[config.mk]
export PLATFORM = asap7
export DESIGN_NAME = shift_seq_32
export DESIGN_NICKNAME = d
export VERILOG_FILES = /design/src/rtl/shift_seq_32.sv
export SDC_FILE = /design/constraint.sdc
export NUM_CORES = 1
export LEC_CHECK = 0
export ABC_AREA = 1
export BUFFER_PORTS_ARGS = -buffer_cell BUFx4_ASAP7_75t_R
export CAP_MARGIN = 40
export CORE_AREA = 1 1 12.6 8.2
export CORNER = BC
export DETAILED_ROUTE_END_ITERATION = 7
export DIE_AREA = 0 0 13.6 9.2
export PLACE_DENSITY = 0.89
export SYNTH_ARGS = -nofsm -noshare
export SYNTH_HDL_FRONTEND = slang
export SYNTH_SLANG_ARGS = --single-unit
export TNS_END_PERCENT = 20
[constraint.sdc]
# times in ps, capacitances in fF
create_clock -name clk -period 380 [get_ports clk]
set_clock_uncertainty 10 [all_clocks]
set_input_delay 57 -clock clk [delete_from_list [all_inputs] [get_ports clk]]
set_output_delay 57 -clock clk [all_outputs]
set_load 3 [all_outputs]
[src/rtl/shift_seq_32.sv]
// Iterative 32-bit shifter: shifts one bit position per cycle, left or right (logical/arithmetic),
// with valid/ready handshakes on both request and result sides.
module shift_seq_32 (
  input  logic        clk,
  input  logic        rst,
  input  logic        in_valid,
  output logic        in_ready,
  input  logic [31:0] D,
  input  logic [4:0]  amt,
  input  logic        select,
  input  logic        ar_select,
  input  logic        shift_in_right,
  input  logic        shift_in_left,
  output logic [31:0] S,
  output logic        bb_right,
  output logic        bb_left,
  output logic        out_valid,
  input  logic        out_ready
);

  typedef enum logic [1:0] {
    IDLE  = 2'd0,
    SHIFT = 2'd1,
    DONE  = 2'd2
  } state_t;

  state_t      r_state;
  state_t      w_next;
  logic [31:0] r_data;
  logic [4:0]  r_count;
  logic        r_sel;
  logic        r_ar;
  logic        r_sir;
  logic        r_sil;
  logic        r_bb_right;
  logic        r_bb_left;
  logic        w_fill;
  logic        w_accept;

  assign w_accept = (r_state == IDLE) && in_valid;
  // Arithmetic fill re-reads the current MSB, which never changes during a right shift.
  assign w_fill   = r_ar ? r_data[31] : r_sil;

  always_ff @(posedge clk) begin
    if (rst) begin
      r_state <= IDLE;
    end else begin
      r_state <= w_next;
    end
  end

  always_comb begin
    w_next    = r_state;
    in_ready  = 1'b0;
    out_valid = 1'b0;
    case (r_state)
      IDLE: begin
        in_ready = 1'b1;
        if (in_valid) begin
          w_next = (amt == 5'd0) ? DONE : SHIFT;
        end
      end
      SHIFT: begin
        if (r_count == 5'd1) begin
          w_next = DONE;
        end
      end
      DONE: begin
        out_valid = 1'b1;
        if (out_ready) begin
          w_next = IDLE;
        end
      end
      default: w_next = IDLE;
    endcase
  end

  always_ff @(posedge clk) begin
    if (rst) begin
      r_data     <= '0;
      r_count    <= '0;
      r_sel      <= 1'b0;
      r_ar       <= 1'b0;
      r_sir      <= 1'b0;
      r_sil      <= 1'b0;
      r_bb_right <= 1'b0;
      r_bb_left  <= 1'b0;
    end else if (w_accept) begin
      r_data     <= D;
      r_count    <= amt;
      r_sel      <= select;
      r_ar       <= ar_select;
      r_sir      <= shift_in_right;
      r_sil      <= shift_in_left;
      r_bb_right <= 1'b0;
      r_bb_left  <= 1'b0;
    end else if (r_state == SHIFT) begin
      r_count <= r_count - 5'd1;
      if (r_sel) begin
        r_data     <= {w_fill, r_data[31:1]};
        r_bb_right <= r_data[0];
      end else begin
        r_data    <= {r_data[30:0], r_sir};
        r_bb_left <= r_data[31];
      end
    end
  end

  assign S        = r_data;
  assign bb_right = r_bb_right;
  assign bb_left  = r_bb_left;

endmodule
# Word level (Yosys, flattened, before mapping)
# Cells that the tools add are included.
[totals]
word_cells = 41
register_bits = 45
input_bits = 45
out_inout_bits = 36
[classes]
eq_ne = 7
n_addsub = 1
bitwise_logic = 1
muxes = 13
n_reduce_logical = 9
[op_table]
columns = ["op", "n"]
rows = [
  ["$mux 32", 3],
  ["$mux 5", 2],
  ["$mux 2", 4],
  ["$ne 2x2->1 const B", 3],
  ["$pmux 2 s3", 1],
  ["$reduce_and 2->1", 3],
  ["$eq 5x1->1 const B", 1],
  ["$logic_not 5->1", 1],
  ["$sub 5x1->5 const B", 1],
  ["$mux 1", 3],
  ["$ne 3x2->1 const B", 1],
  ["$reduce_and 3->1", 1],
  ["$eq 2x1->1 const B", 1],
  ["$eq 2x2->1 const B", 1],
  ["$logic_not 2->1", 1],
  ["$reduce_bool 2->1", 1],
  ["$reduce_or 2->1", 1],
  ["$logic_and 1x1->1", 1],
  ["$not 1->1", 1],
]

# Longest topological paths before layout
# Gate-level depths: netlist (run 1).
[logic_depth]
depth_word = 4
mapped_depth = 7
depth_no_buf = 7

# Worst setup path before layout (run 1)
# No wires, ideal clock.
[synth_timing]
path_kind = "input to register"
start = "input in_valid"
end = "register r_data[1] (netlist: S[1])"
t_arrival_ps = 149.4
required_ps = 354.6
setup_ps = 15.4
slack_ps = 205.2
path_stages = 7
path_buffers = 1
path_cell_list = "INVx1 NOR2x2 INVx4 BUFx6f NOR2x1 AO21x1 AOI21x1"
[synth_between]
elab_chain_len = 2
elab_cells_between_ends = 3
cone_classes = "mux (1); reduce/logical (2)"
[synth_rtl]
columns = ["item", "line", "source"]
rows = [
  ["start, declared", "6", "input logic in_valid,"],
  ["$logic_and 1x1->1 (*)", "40", "assign w_accept = (r_state == IDLE) && in_valid;"],
  ["$mux 32 or $reduce_bool 2->1 (tied branches)", "--", ""],
  ["end signal, assigned", "100", "r_data <= {w_fill, r_data[31:1]};"],
  ["end signal, assigned", "103", "r_data <= {r_data[30:0], r_sir};"],
  ["end, declared", "29", "logic [31:0] r_data;"],
]
# Mark *: on every way between the ends. The rest lies on a longest branch, timed or not.
# A chain may end at the register's enable or synchronous reset.

# Worst setup path in the final report (run 1)
[layout_timing]
start = "register r_state[0]"
end = "register r_data[17] (netlist: S[17])"
[layout_between]
elab_chain_len = 3
elab_cells_between_ends = 5
cone_classes = "eq/ne (1); mux (1); reduce/logical (3)"
[layout_rtl]
columns = ["item", "line", "source"]
rows = [
  ["start, declared", "27", "state_t r_state;"],
  ["start signal, assigned", "48", "r_state <= w_next;"],
  ["$logic_not 2->1", "40", ""],
  ["$logic_and 1x1->1", "40", ""],
  ["$mux 32 or $reduce_bool 2->1 (tied branches)", "--", ""],
]
# Parallel ways exist; a longest one is shown, timed or not.

==> results of run 1 <==
where the power goes:
group          switching (µW)  internal, µW
combinational             182           165
clock                    56.5          44.7
sequential               34.9           230
sequential cells by signal (all words and copies together) (netlist names):
register and count:
S 32, bb_left 1, bb_right 1, r_ar 1, r_count 5, r_sel 1, r_sil 1, r_sir 1
r_state 2
worst paths after layout:
| check | slack, ps | to | start |
|---|---|---|---|
| min | 23 | r_count[3]$_SDFFE_PP0P_ | amt[3] |
| max | 129 | S[17]$_SDFFE_PP0P_ | r_state[0]$_SDFFE_PP0P_ |
| max reg2reg | 129 | S[17]$_SDFFE_PP0P_ | r_state[0]$_SDFFE_PP0P_ |
| min reg2reg | 36 | S[0]$_SDFFE_PP0P_ | S[0]$_SDFFE_PP0P_ |
through the flow:
| stage | cell area, µm² | hold slack, ps | worst slack, ps | power (µW) |
|---|---|---|---|---|
| floorplan | 42.98 | 34.09 | 205.2 | 547.2 |
| global placement | 50.40 | 34.85 | 128.3 | 613.1 |
| detailed placement | 50.40 | 35.26 | 123.9 | 618.1 |
| CTS | 51.18 | 22.10 | 137.7 | 714.5 |
| global route | 51.18 | 21.20 | 127.3 | 736.0 |
| finish | 51.18 | 22.79 | 129.4 | 713.4 |
cells by family (layout without fill, tap and decap cells):
family	after synthesis	after routing	synth area share (%)
DFF	45	45	30.53
and+or+nand+nor	106	106	22.05
buffers and inverters	73	137	10.92
AOI/OAI and AO/OA	153	153	36.13
xor gates and xnor gates	1	1	0.3731
critical path: cells and delay by family, from the launching register on:
family          cells  cell delay [ps]
buf+inv             1               56
flops               1               58
compound gates      2               29
simple gates        3               62
cells in the final DEF (no fill, tap or decap), drive strengths merged, types with 2 or more instances in the layout:
cell type  synthesis  routed
AO21              67      67
AOI21             41      41
AOI211             2       2
BUF               26      90
DFFHQN            45      45
INV               47      47
NAND2             57      57
NOR2              44      44
OA21              35      35
OA211              5       5
OAI21              2       2
layout make-up:
class / instances / area [µm²] / area share [%]
Clock buffer: 8 / 0.7727 / 1.510
Inverter: 47 / 2.187 / 4.274
Multi-Input combinational cell: 260 / 25.17 / 49.17
Sequential cell: 45 / 13.14 / 25.67
Tap cell: 52 / 1.516 / 2.963
Timing Repair Buffer: 82 / 8.398 / 16.41
metal layers:
layer | track usage (%) | wire length, µm | vias up | share of wire [%]
M7 | 0 | 0 | - | 0
M6 | 0 | 0 | 0 | 0
M5 | 2.684 | 35 | 0 | 4.1
M4 | 3.627 | 119 | 44 | 14
M3 | 14.91 | 365 | 240 | 42
M2 | 20.91 | 341 | 1730 | 40
M1 | - | - | 1351 | -
==> impl_metrics.csv, run 1 <==
group,metric,value,unit
synth,synth_top_area_cell,"DFFHQNx1",
sta,grt_setup_unrepaired,"no",
synth,synth.most_common_cell,"AO21x1",
cts,cts_inserted_buffers,5,
critical_path,path_cells,"NAND2x2 > NOR2x2 > INVx4 > NOR2x1 > AO21x1 > AOI21x1",
synth,syn_inst,378,
critical_path,worstPathRequired,400,ps
critical_path,worst_setup_path_end_kind,"flop",
critical_path,arrival,271,ps
layout,final_core_util,63.08,%
synth,avgSynthCellArea,0.1137,µm²
critical_path,max_stage_delay,58,ps
drt,drtPass1Iterations,4,
critical_path,worst-path-max-fanout,72,
sta,slew_headroom,56.83,%
synth,synth-main-ff-cell,"DFFHQNx1",
cts,cts_resized,0,
min_path,holdCritPathClass,"primary input to flop",
pwr,leakage,0.02978,µW
synth,ys_async_sr_fraction,0,%
cts,postCtsSetupBuffers,0,
cts,clock-sinks,45,
outcome,status,"complete, no violations",
floorplanning,core,81.12,µm²
synth,ys_warn_count,1,
floorplanning,pin_count,81,
layout,fillers,432,
sta,fin_crit_sh,65.94,%
drt,drc,0,
drt,drt_first_iter_violations,51,
place,place_inst,486,
cts,insertion_delay,42,ps
cts,cts_buffer_depth,2,
drt,drt_wl_total,862,µm
layout,layout.cells.non_filler,494,
min_path,hold_depth,3,
sta,max_freq,3991,MHz
cts,hold_buffers,0,
sta,drv_slew,0,
floorplanning,initial_core_util,52.98,%
cts,ctsRootBufferMaster,"BUFx4",
global_route,grt_usage,8.572,%
floorplanning,rows,26,
synth,synthTopCellsByCount,"67 x AO21x1, 56 x NAND2x1, 45 x DFFHQNx1",
critical_path,startpoint_type,"flop",
global_route,grt_pass1_vias,3148,
layout,synthToLayoutAreaGrowth,19.06,%
place,gp_congestion,0.5380,
pwr,peakVddDrop,3.060,mV
synth,yosysSeqAreaShare,30.53,%
floorplanning,die-area,125.1,µm²
synth,synth_top_area_share,30.53,%
synth,synth_seq_cells,45,
sta,final-setup-viol-count,0,
floorplanning,die_width,13.60,µm
sta,hold_violations,0,
critical_path,reg2reg_depth,6,
place,port_buffers,80,
flow_run,max_cap_viol_count,0,
drt,ant_nets,0,
cts,cts.clk_slew.worst_paths,19,ps
floorplanning,die_height,9.200,µm
layout,layout-drive-gt1-share,31.45,%
drt,vias,3365,
cts,cts-htree-levels,2,
synth,yosys-top-cells-area,"DFFHQNx1 31%, AO21x1 14%, NAND2x1 11%",
critical_path,crit_path_top_delay_cell,"DFFHQNx1",
global_route,grt_max_degree,73,
cts,cts_tree,"done",
pwr,powerDensity,13940,nW/µm²
drt,wire_per_inst,1.745,µm
critical_path,path_class,"flop to flop",
sta,setup_tns,0,ps
drt,via_per_inst,6.812,
sta,fin_crit,250.6,ps
sta,worstMarginPinSlew,138.1,ps
synth,synth_area,42.98,µm²
global_route,grt_pass1_wl,1414,µm
place,dp_hpwl,648,µm
synth,syn_nets,423,
global_route,grt-ovfl-total,0,
layout,nets,486,
layout,diodes,0,
synth,synth_cell_type_count,26,
Note: power is estimated with default switching activity, not from simulation.
==> run 2: changes to the inputs <==
- CORE_AREA: 1 1 12.6 8.2 -> 1 1 13.1 8.5
- DIE_AREA: 0 0 13.6 9.2 -> 0 0 14.1 9.5
- PLACE_DENSITY: 0.89 -> 0.86
- clock period: 380 -> 220 ps (I/O delays scaled with it)
==> run 2 against run 1 <==
  * Clock power increased to 2.8 times the previous value
  * Critical path depth decreased by 3
  * Highest routed layer unchanged
  * Worst setup slack got worse by 110 ps
  * Cell area increased by 3.8%
  * Via count increased by 1.5%
  * Global-route usage about the same
  * Wire length increased by 4.6%
  * Cell count increased by 2.6%
  * Worst hold slack got worse by 20 ps
==> impl_metrics.csv, run 2 (synthesis gave the netlist of run 1 again) <==
group,metric,value,unit
outcome,status,"complete, no violations",
cts,clock-sinks,45,
critical_path,worst-path-max-fanout,4,
floorplanning,core,87.79,µm²
drt,drt_wl_total,902,µm
pwr,power_frac_clock,20.8,%
pwr,power_frac_comb,46.0,%
floorplanning,pin_count,81,
sta,fin_crit_sh,91.77,%
critical_path,reg2reg_depth,7,
floorplanning,die_width,14.10,µm
cts,cts-htree-levels,2,
pwr,leakage,0.03175,µW
layout,layout_common_cells,"85 x BUFx4, 67 x AO21x1, 56 x NAND2x1",
sta,final-setup-viol-count,0,
global_route,grt-ovfl-total,0,
critical_path,reg2reg_to,"S[26]$_SDFFE_PP0P_",
place,gp_congestion,0.5499,
layout,final_core_util,60.49,%
min_path,hp-start,"shift_in_left",
layout,mostFrequentLayoutCell,"BUFx4",
pwr,power.internal,869.1,µW
sta,fin_crit,201.9,ps
sta,drv_slew,0,
pwr,power_switching,486.4,µW
pwr,powerDensity,25530,nW/µm²
global_route,grt_pass1_vias,3226,
critical_path,r2r-start,"r_state[0]$_SDFFE_PP0P_",
sta,worstMarginPinSlew,82.42,ps
critical_path,worst_setup_path_end_kind,"output pin",
pwr,seq_power_share,33.2,%
layout,synthToLayoutAreaGrowth,23.54,%
drt,drt_first_iter_violations,46,
critical_path,arrival,159,ps
pwr,swShare,35.88,%
layout,diodes,0,
flow_run,max_cap_viol_count,0,
place,port_buffers,80,
drt,drtPass1Iterations,2,
cts,hold_buffers,2,
cts,cts_tree,"done",
drt,vias,3417,
floorplanning,die-area,134.0,µm²
cts,ctsRootBufferMaster,"BUFx4",
sta,grt_setup_unrepaired,"no",
cts,cts.clk_slew.worst_paths,21,ps
critical_path,path_class,"flop to output pin",
layout,nets,497,
place,dp_hpwl,689.2,µm
layout,design_area,53.10,µm²
drt,ant_nets,0,
layout,layout-drive-gt1-share,33.11,%
cts,postCtsSetupBuffers,0,
cts,cts_inserted_buffers,5,
pwr,total_power,1356,µW
min_path,hold_depth,2,
layout,largest_reg_flops,32,
critical_path,worstPathRequired,177,ps
global_route,grt_pass1_wl,1498,µm
floorplanning,die_height,9.500,µm
sta,max_freq,4953,MHz
drt,via_per_inst,6.740,
floorplanning,rows,27,
cts,insertion_delay,44,ps
sta,slew_headroom,74.24,%
critical_path,startpoint_type,"flop",
place,placed_cell_area,51.54,µm²
cts,cts_resized,0,
drt,drc,0,
global_route,grt_usage,8.617,%
drt,wire_per_inst,1.779,µm
cts,cts_buffer_depth,2,
min_path,holdCritPathClass,"primary input to flop",
floorplanning,initial_core_util,48.96,%
pwr,peakVddDrop,5.838,mV
sta,hold_violations,0,
critical_path,timing.reg2reg.setup_slack,25,ps
global_route,grt_max_degree,45,
sta,setup_tns,0,ps
min_path,hold_path_end,"r_sil$_SDFFE_PP0P_",
## run 2: cell count changes in the layout (fill, tap and decap cells not counted)
cell    change
BUFx4f      -1
BUFx3       +4
BUFx12      +2
BUFx24      +1
BUFx6f      +5
## run 2: cell type report
class | count | area, µm²
fill | 458 | 34.69
tap | 54 | 1.575
inverter | 47 | 2.187
clock buffer | 8 | 1.414
sequential | 45 | 13.14
timing repair buffer | 93 | 9.623
multi-input combinational | 260 | 25.17
## run 2: worst max path at each step
stage | cells past startpoint | slack (ps) | from | end
floorplan | 7 | 46 | r_state[0]$_SDFFE_PP0P_ | S[30]$_SDFFE_PP0P_
global placement | 7 | 34 | r_state[0]$_SDFFE_PP0P_ | S[25]$_SDFFE_PP0P_
detailed placement | 7 | 31 | r_state[0]$_SDFFE_PP0P_ | S[26]$_SDFFE_PP0P_
CTS | 3 | 18 | r_state[0]$_SDFFE_PP0P_ | in_ready
global route | 3 | 14 | r_state[1]$_SDFFE_PP0P_ | in_ready
finish | 3 | 18 | r_state[0]$_SDFFE_PP0P_ | in_ready
## run 2: through the flow
step           instances  hold WS [ps]  setup slack [ps]
6_report             507         3.277             18.10
5_1_grt              507         2.149             13.84
4_1_cts              507         2.832             18.34
3_5_place_dp         497         35.69             31.17
3_3_place_gp         497         35.17             34.29
2_1_floorplan        378         25.34             46.49
## run 2: worst max-delay path: stages, from the launching register on
cell,delay [ps]
DFFHQNx1,57
NAND2x2,18
INVx1,15
BUFx4,24
## run 2: per-layer routing
| metal | global-route usage [%] | up-vias | share of wire, % | wire [µm] |
|---|---|---|---|---|
| M1 | - | 1373 | - | - |
| M2 | 21.06 | 1791 | 42 | 381 |
| M3 | 14.91 | 213 | 42 | 376 |
| M4 | 3.558 | 40 | 12 | 108 |
| M5 | 2.585 | 0 | 4.0 | 36 |
| M6 | 0 | 0 | 0 | 0 |
| M7 | 0 | - | 0 | 0 |
## run 2: power groups by stage
| stage | registers, µW | logic, µW | clock network [µW] |
|---|---|---|---|
| 3_3_place_gp | 461 | 616 | 0 |
| 3_5_place_dp | 462 | 622 | 0 |
| 6_report | 450 | 623 | 283 |
| 5_1_grt | 454 | 650 | 293 |
| 4_1_cts | 450 | 625 | 285 |
| 2_1_floorplan | 454 | 491 | 0 |
==> run 3: changes to the inputs <==
- CORE_AREA: 1 1 13.1 8.5 -> 2.5 2.5 14.6 10
- DIE_AREA: 0 0 14.1 9.5 -> 0 0 17.1 12.5
==> run 3 against run 2 <==
  * Core utilization fell by 0.42 points
  * Sequential power barely moved
  * Critical path depth did not move
  * Wire length rose by 14%
  * Global-route usage fell by 2.8 points
  * Power fell by 3.6%
  * Cell area fell by 0.69%
  * Cell count rose by 0.20%
  * Non-clock buffer count rose by 1
  * First-iteration DRC count rose by 120%
  * Largest cell class unchanged
  * Largest power group unchanged
==> impl_metrics.csv, run 3 (synthesis gave the netlist of run 1 again) <==
group,metric,value,unit
outcome,status,"complete, no violations",
cts,clock-sinks,45,
layout,diodes,0,
pwr,leakage,0.03127,µW
drt,route.m3.wl,394,µm
place,placed_cell_area,51.45,µm²
sta,grt_setup_unrepaired,"no",
floorplanning,die_width,17.10,µm
floorplanning,rows,27,
layout,largest_reg_flops,32,
critical_path,timing.reg2reg.setup_slack,21,ps
sta,hold_violations,0,
drt,wl_m4,143,µm
drt,drc,0,
layout,nets,498,
sta,drv_slew,0,
cts,cts-htree-levels,2,
drt,drtPass1Iterations,2,
global_route,grt-ovfl-total,0,
cts,cts_buffer_depth,2,
drt,drt-m2-wl,424,µm
place,preCtsSetupSlack,26.58,ps
pwr,peakVddDrop,6.981,mV
sta,final-setup-viol-count,0,
sta,max_freq,4936,MHz
sta,slew_headroom,69.20,%
place,dp_hpwl,811.1,µm
drt,wire_per_inst,2.016,µm
sta,fin_crit,202.6,ps
cts,insertion_delay,43,ps
critical_path,arrival,160,ps
critical_path,startpoint_type,"flop",
critical_path,worst_setup_path_end_kind,"output pin",
layout,mostFrequentLayoutCell,"BUFx4",
pwr,powerDensity,24770,nW/µm²
layout,layout-drive-gt1-share,33.26,%
critical_path,path_cells,"NAND2x2 > INVx1 > BUFx4",
drt,drt_wl_total,1024,µm
floorplanning,die-area,213.8,µm²
cts,ctsRootBufferMaster,"BUFx4",
floorplanning,pin_count,81,
sta,worstMarginPinSlew,98.57,ps
critical_path,worstPathRequired,177,ps
global_route,grt_pass1_vias,3160,
sta,setup_tns,0,ps
drt,vias,3381,
cts,postCtsSetupBuffers,0,
flow_run,max_cap_viol_count,0,
floorplanning,die_height,12.50,µm
layout,layout_common_cells,"85 x BUFx4, 67 x AO21x1, 56 x NAND2x1",
critical_path,crit_path_top_delay_cell,"DFFHQNx1",
floorplanning,initial_core_util,48.96,%
global_route,grt_usage,5.769,%
sta,fin_ws,17.40,ps
min_path,holdCritPathClass,"primary input to flop",
place,gp_congestion,0.5260,
global_route,grt_max_degree,51,
cts,cts_inserted_buffers,5,
layout,design_area,52.74,µm²
critical_path,worst-path-max-fanout,5,
drt,via_per_inst,6.656,
cts,cts_tree,"done",
sta,fin_crit_sh,92.09,%
place,port_buffers,80,
cts,cts.clk_slew.worst_paths,21,ps
layout,synthToLayoutAreaGrowth,22.69,%
drt,drt_first_iter_violations,100,
global_route,grt_pass1_wl,1598,µm
critical_path,path_class,"flop to output pin",
drt,ant_nets,0,
floorplanning,core,87.79,µm²
pwr,total_power,1306,µW
critical_path,max_stage_delay,56,ps
[run 3: cell count changes in the layout (fill, tap and decap cells not counted), sizes merged]
cell	before	now
INV	47	48
[run 3: path summary, 6_finish.rpt]
| kind | start | endpoint | depth (start not counted) |
|---|---|---|---|
| worst max-delay path | r_state[1]$_SDFFE_PP0P_ | in_ready | 3 |
| worst min-delay path | shift_in_left | r_sil$_SDFFE_PP0P_ | 2 |
| worst max register to register | r_state[1]$_SDFFE_PP0P_ | S[29]$_SDFFE_PP0P_ | 7 |
| worst min register to register | S[0]$_SDFFE_PP0P_ | S[0]$_SDFFE_PP0P_ | 2 |
[run 3: layout make-up]
type / count / area [µm²]
Clock buffer: 7 / 1.064
Fill cell: 469 / 35.05
Multi-Input combinational cell: 260 / 25.17
Clock inverter: 1 / 0.07290
Sequential cell: 45 / 13.14
Tap cell: 54 / 1.575
Inverter: 47 / 2.187
Timing Repair Buffer: 94 / 9.535
[run 3: where the power goes]
| group | internal, µW | switching (µW) | total [µW] |
|---|---|---|---|
| clock | 128 | 108 | 236 |
| sequential | 397 | 51.5 | 448 |
| combinational | 293 | 329 | 622 |
[run 3: stage by stage]
stage	hold WS [ps]	util, %	instances
6_report	3.620	60.07	508
5_1_grt	2.331	60.07	508
4_1_cts	3.268	60.07	508
3_5_place_dp	35.89	58.61	498
3_3_place_gp	35.16	58.61	498
2_1_floorplan	25.34	-	378
[run 3: critical path: cells and delay by family (launching register included)]
kind,cells,cell delay (ps)
buffers and inverters,2,39
and+or+nand+nor,1,20
DFF,1,56
[run 3: routing by layer]
metal / share of wire [%] / GRT usage [%]
M2: 41 / 13.47
M3: 38 / 9.456
M4: 14 / 3.402
M5: 6.1 / 1.877
M6: 0 / 0
M7: 0 / 0
[run 3: repair_timing]
action,4_1_cts,5_1_grt
setup endpoints to repair,0,0
hold buffers,2,0
gates resized for setup,0,0
endpoints found under the hold margin,2,0
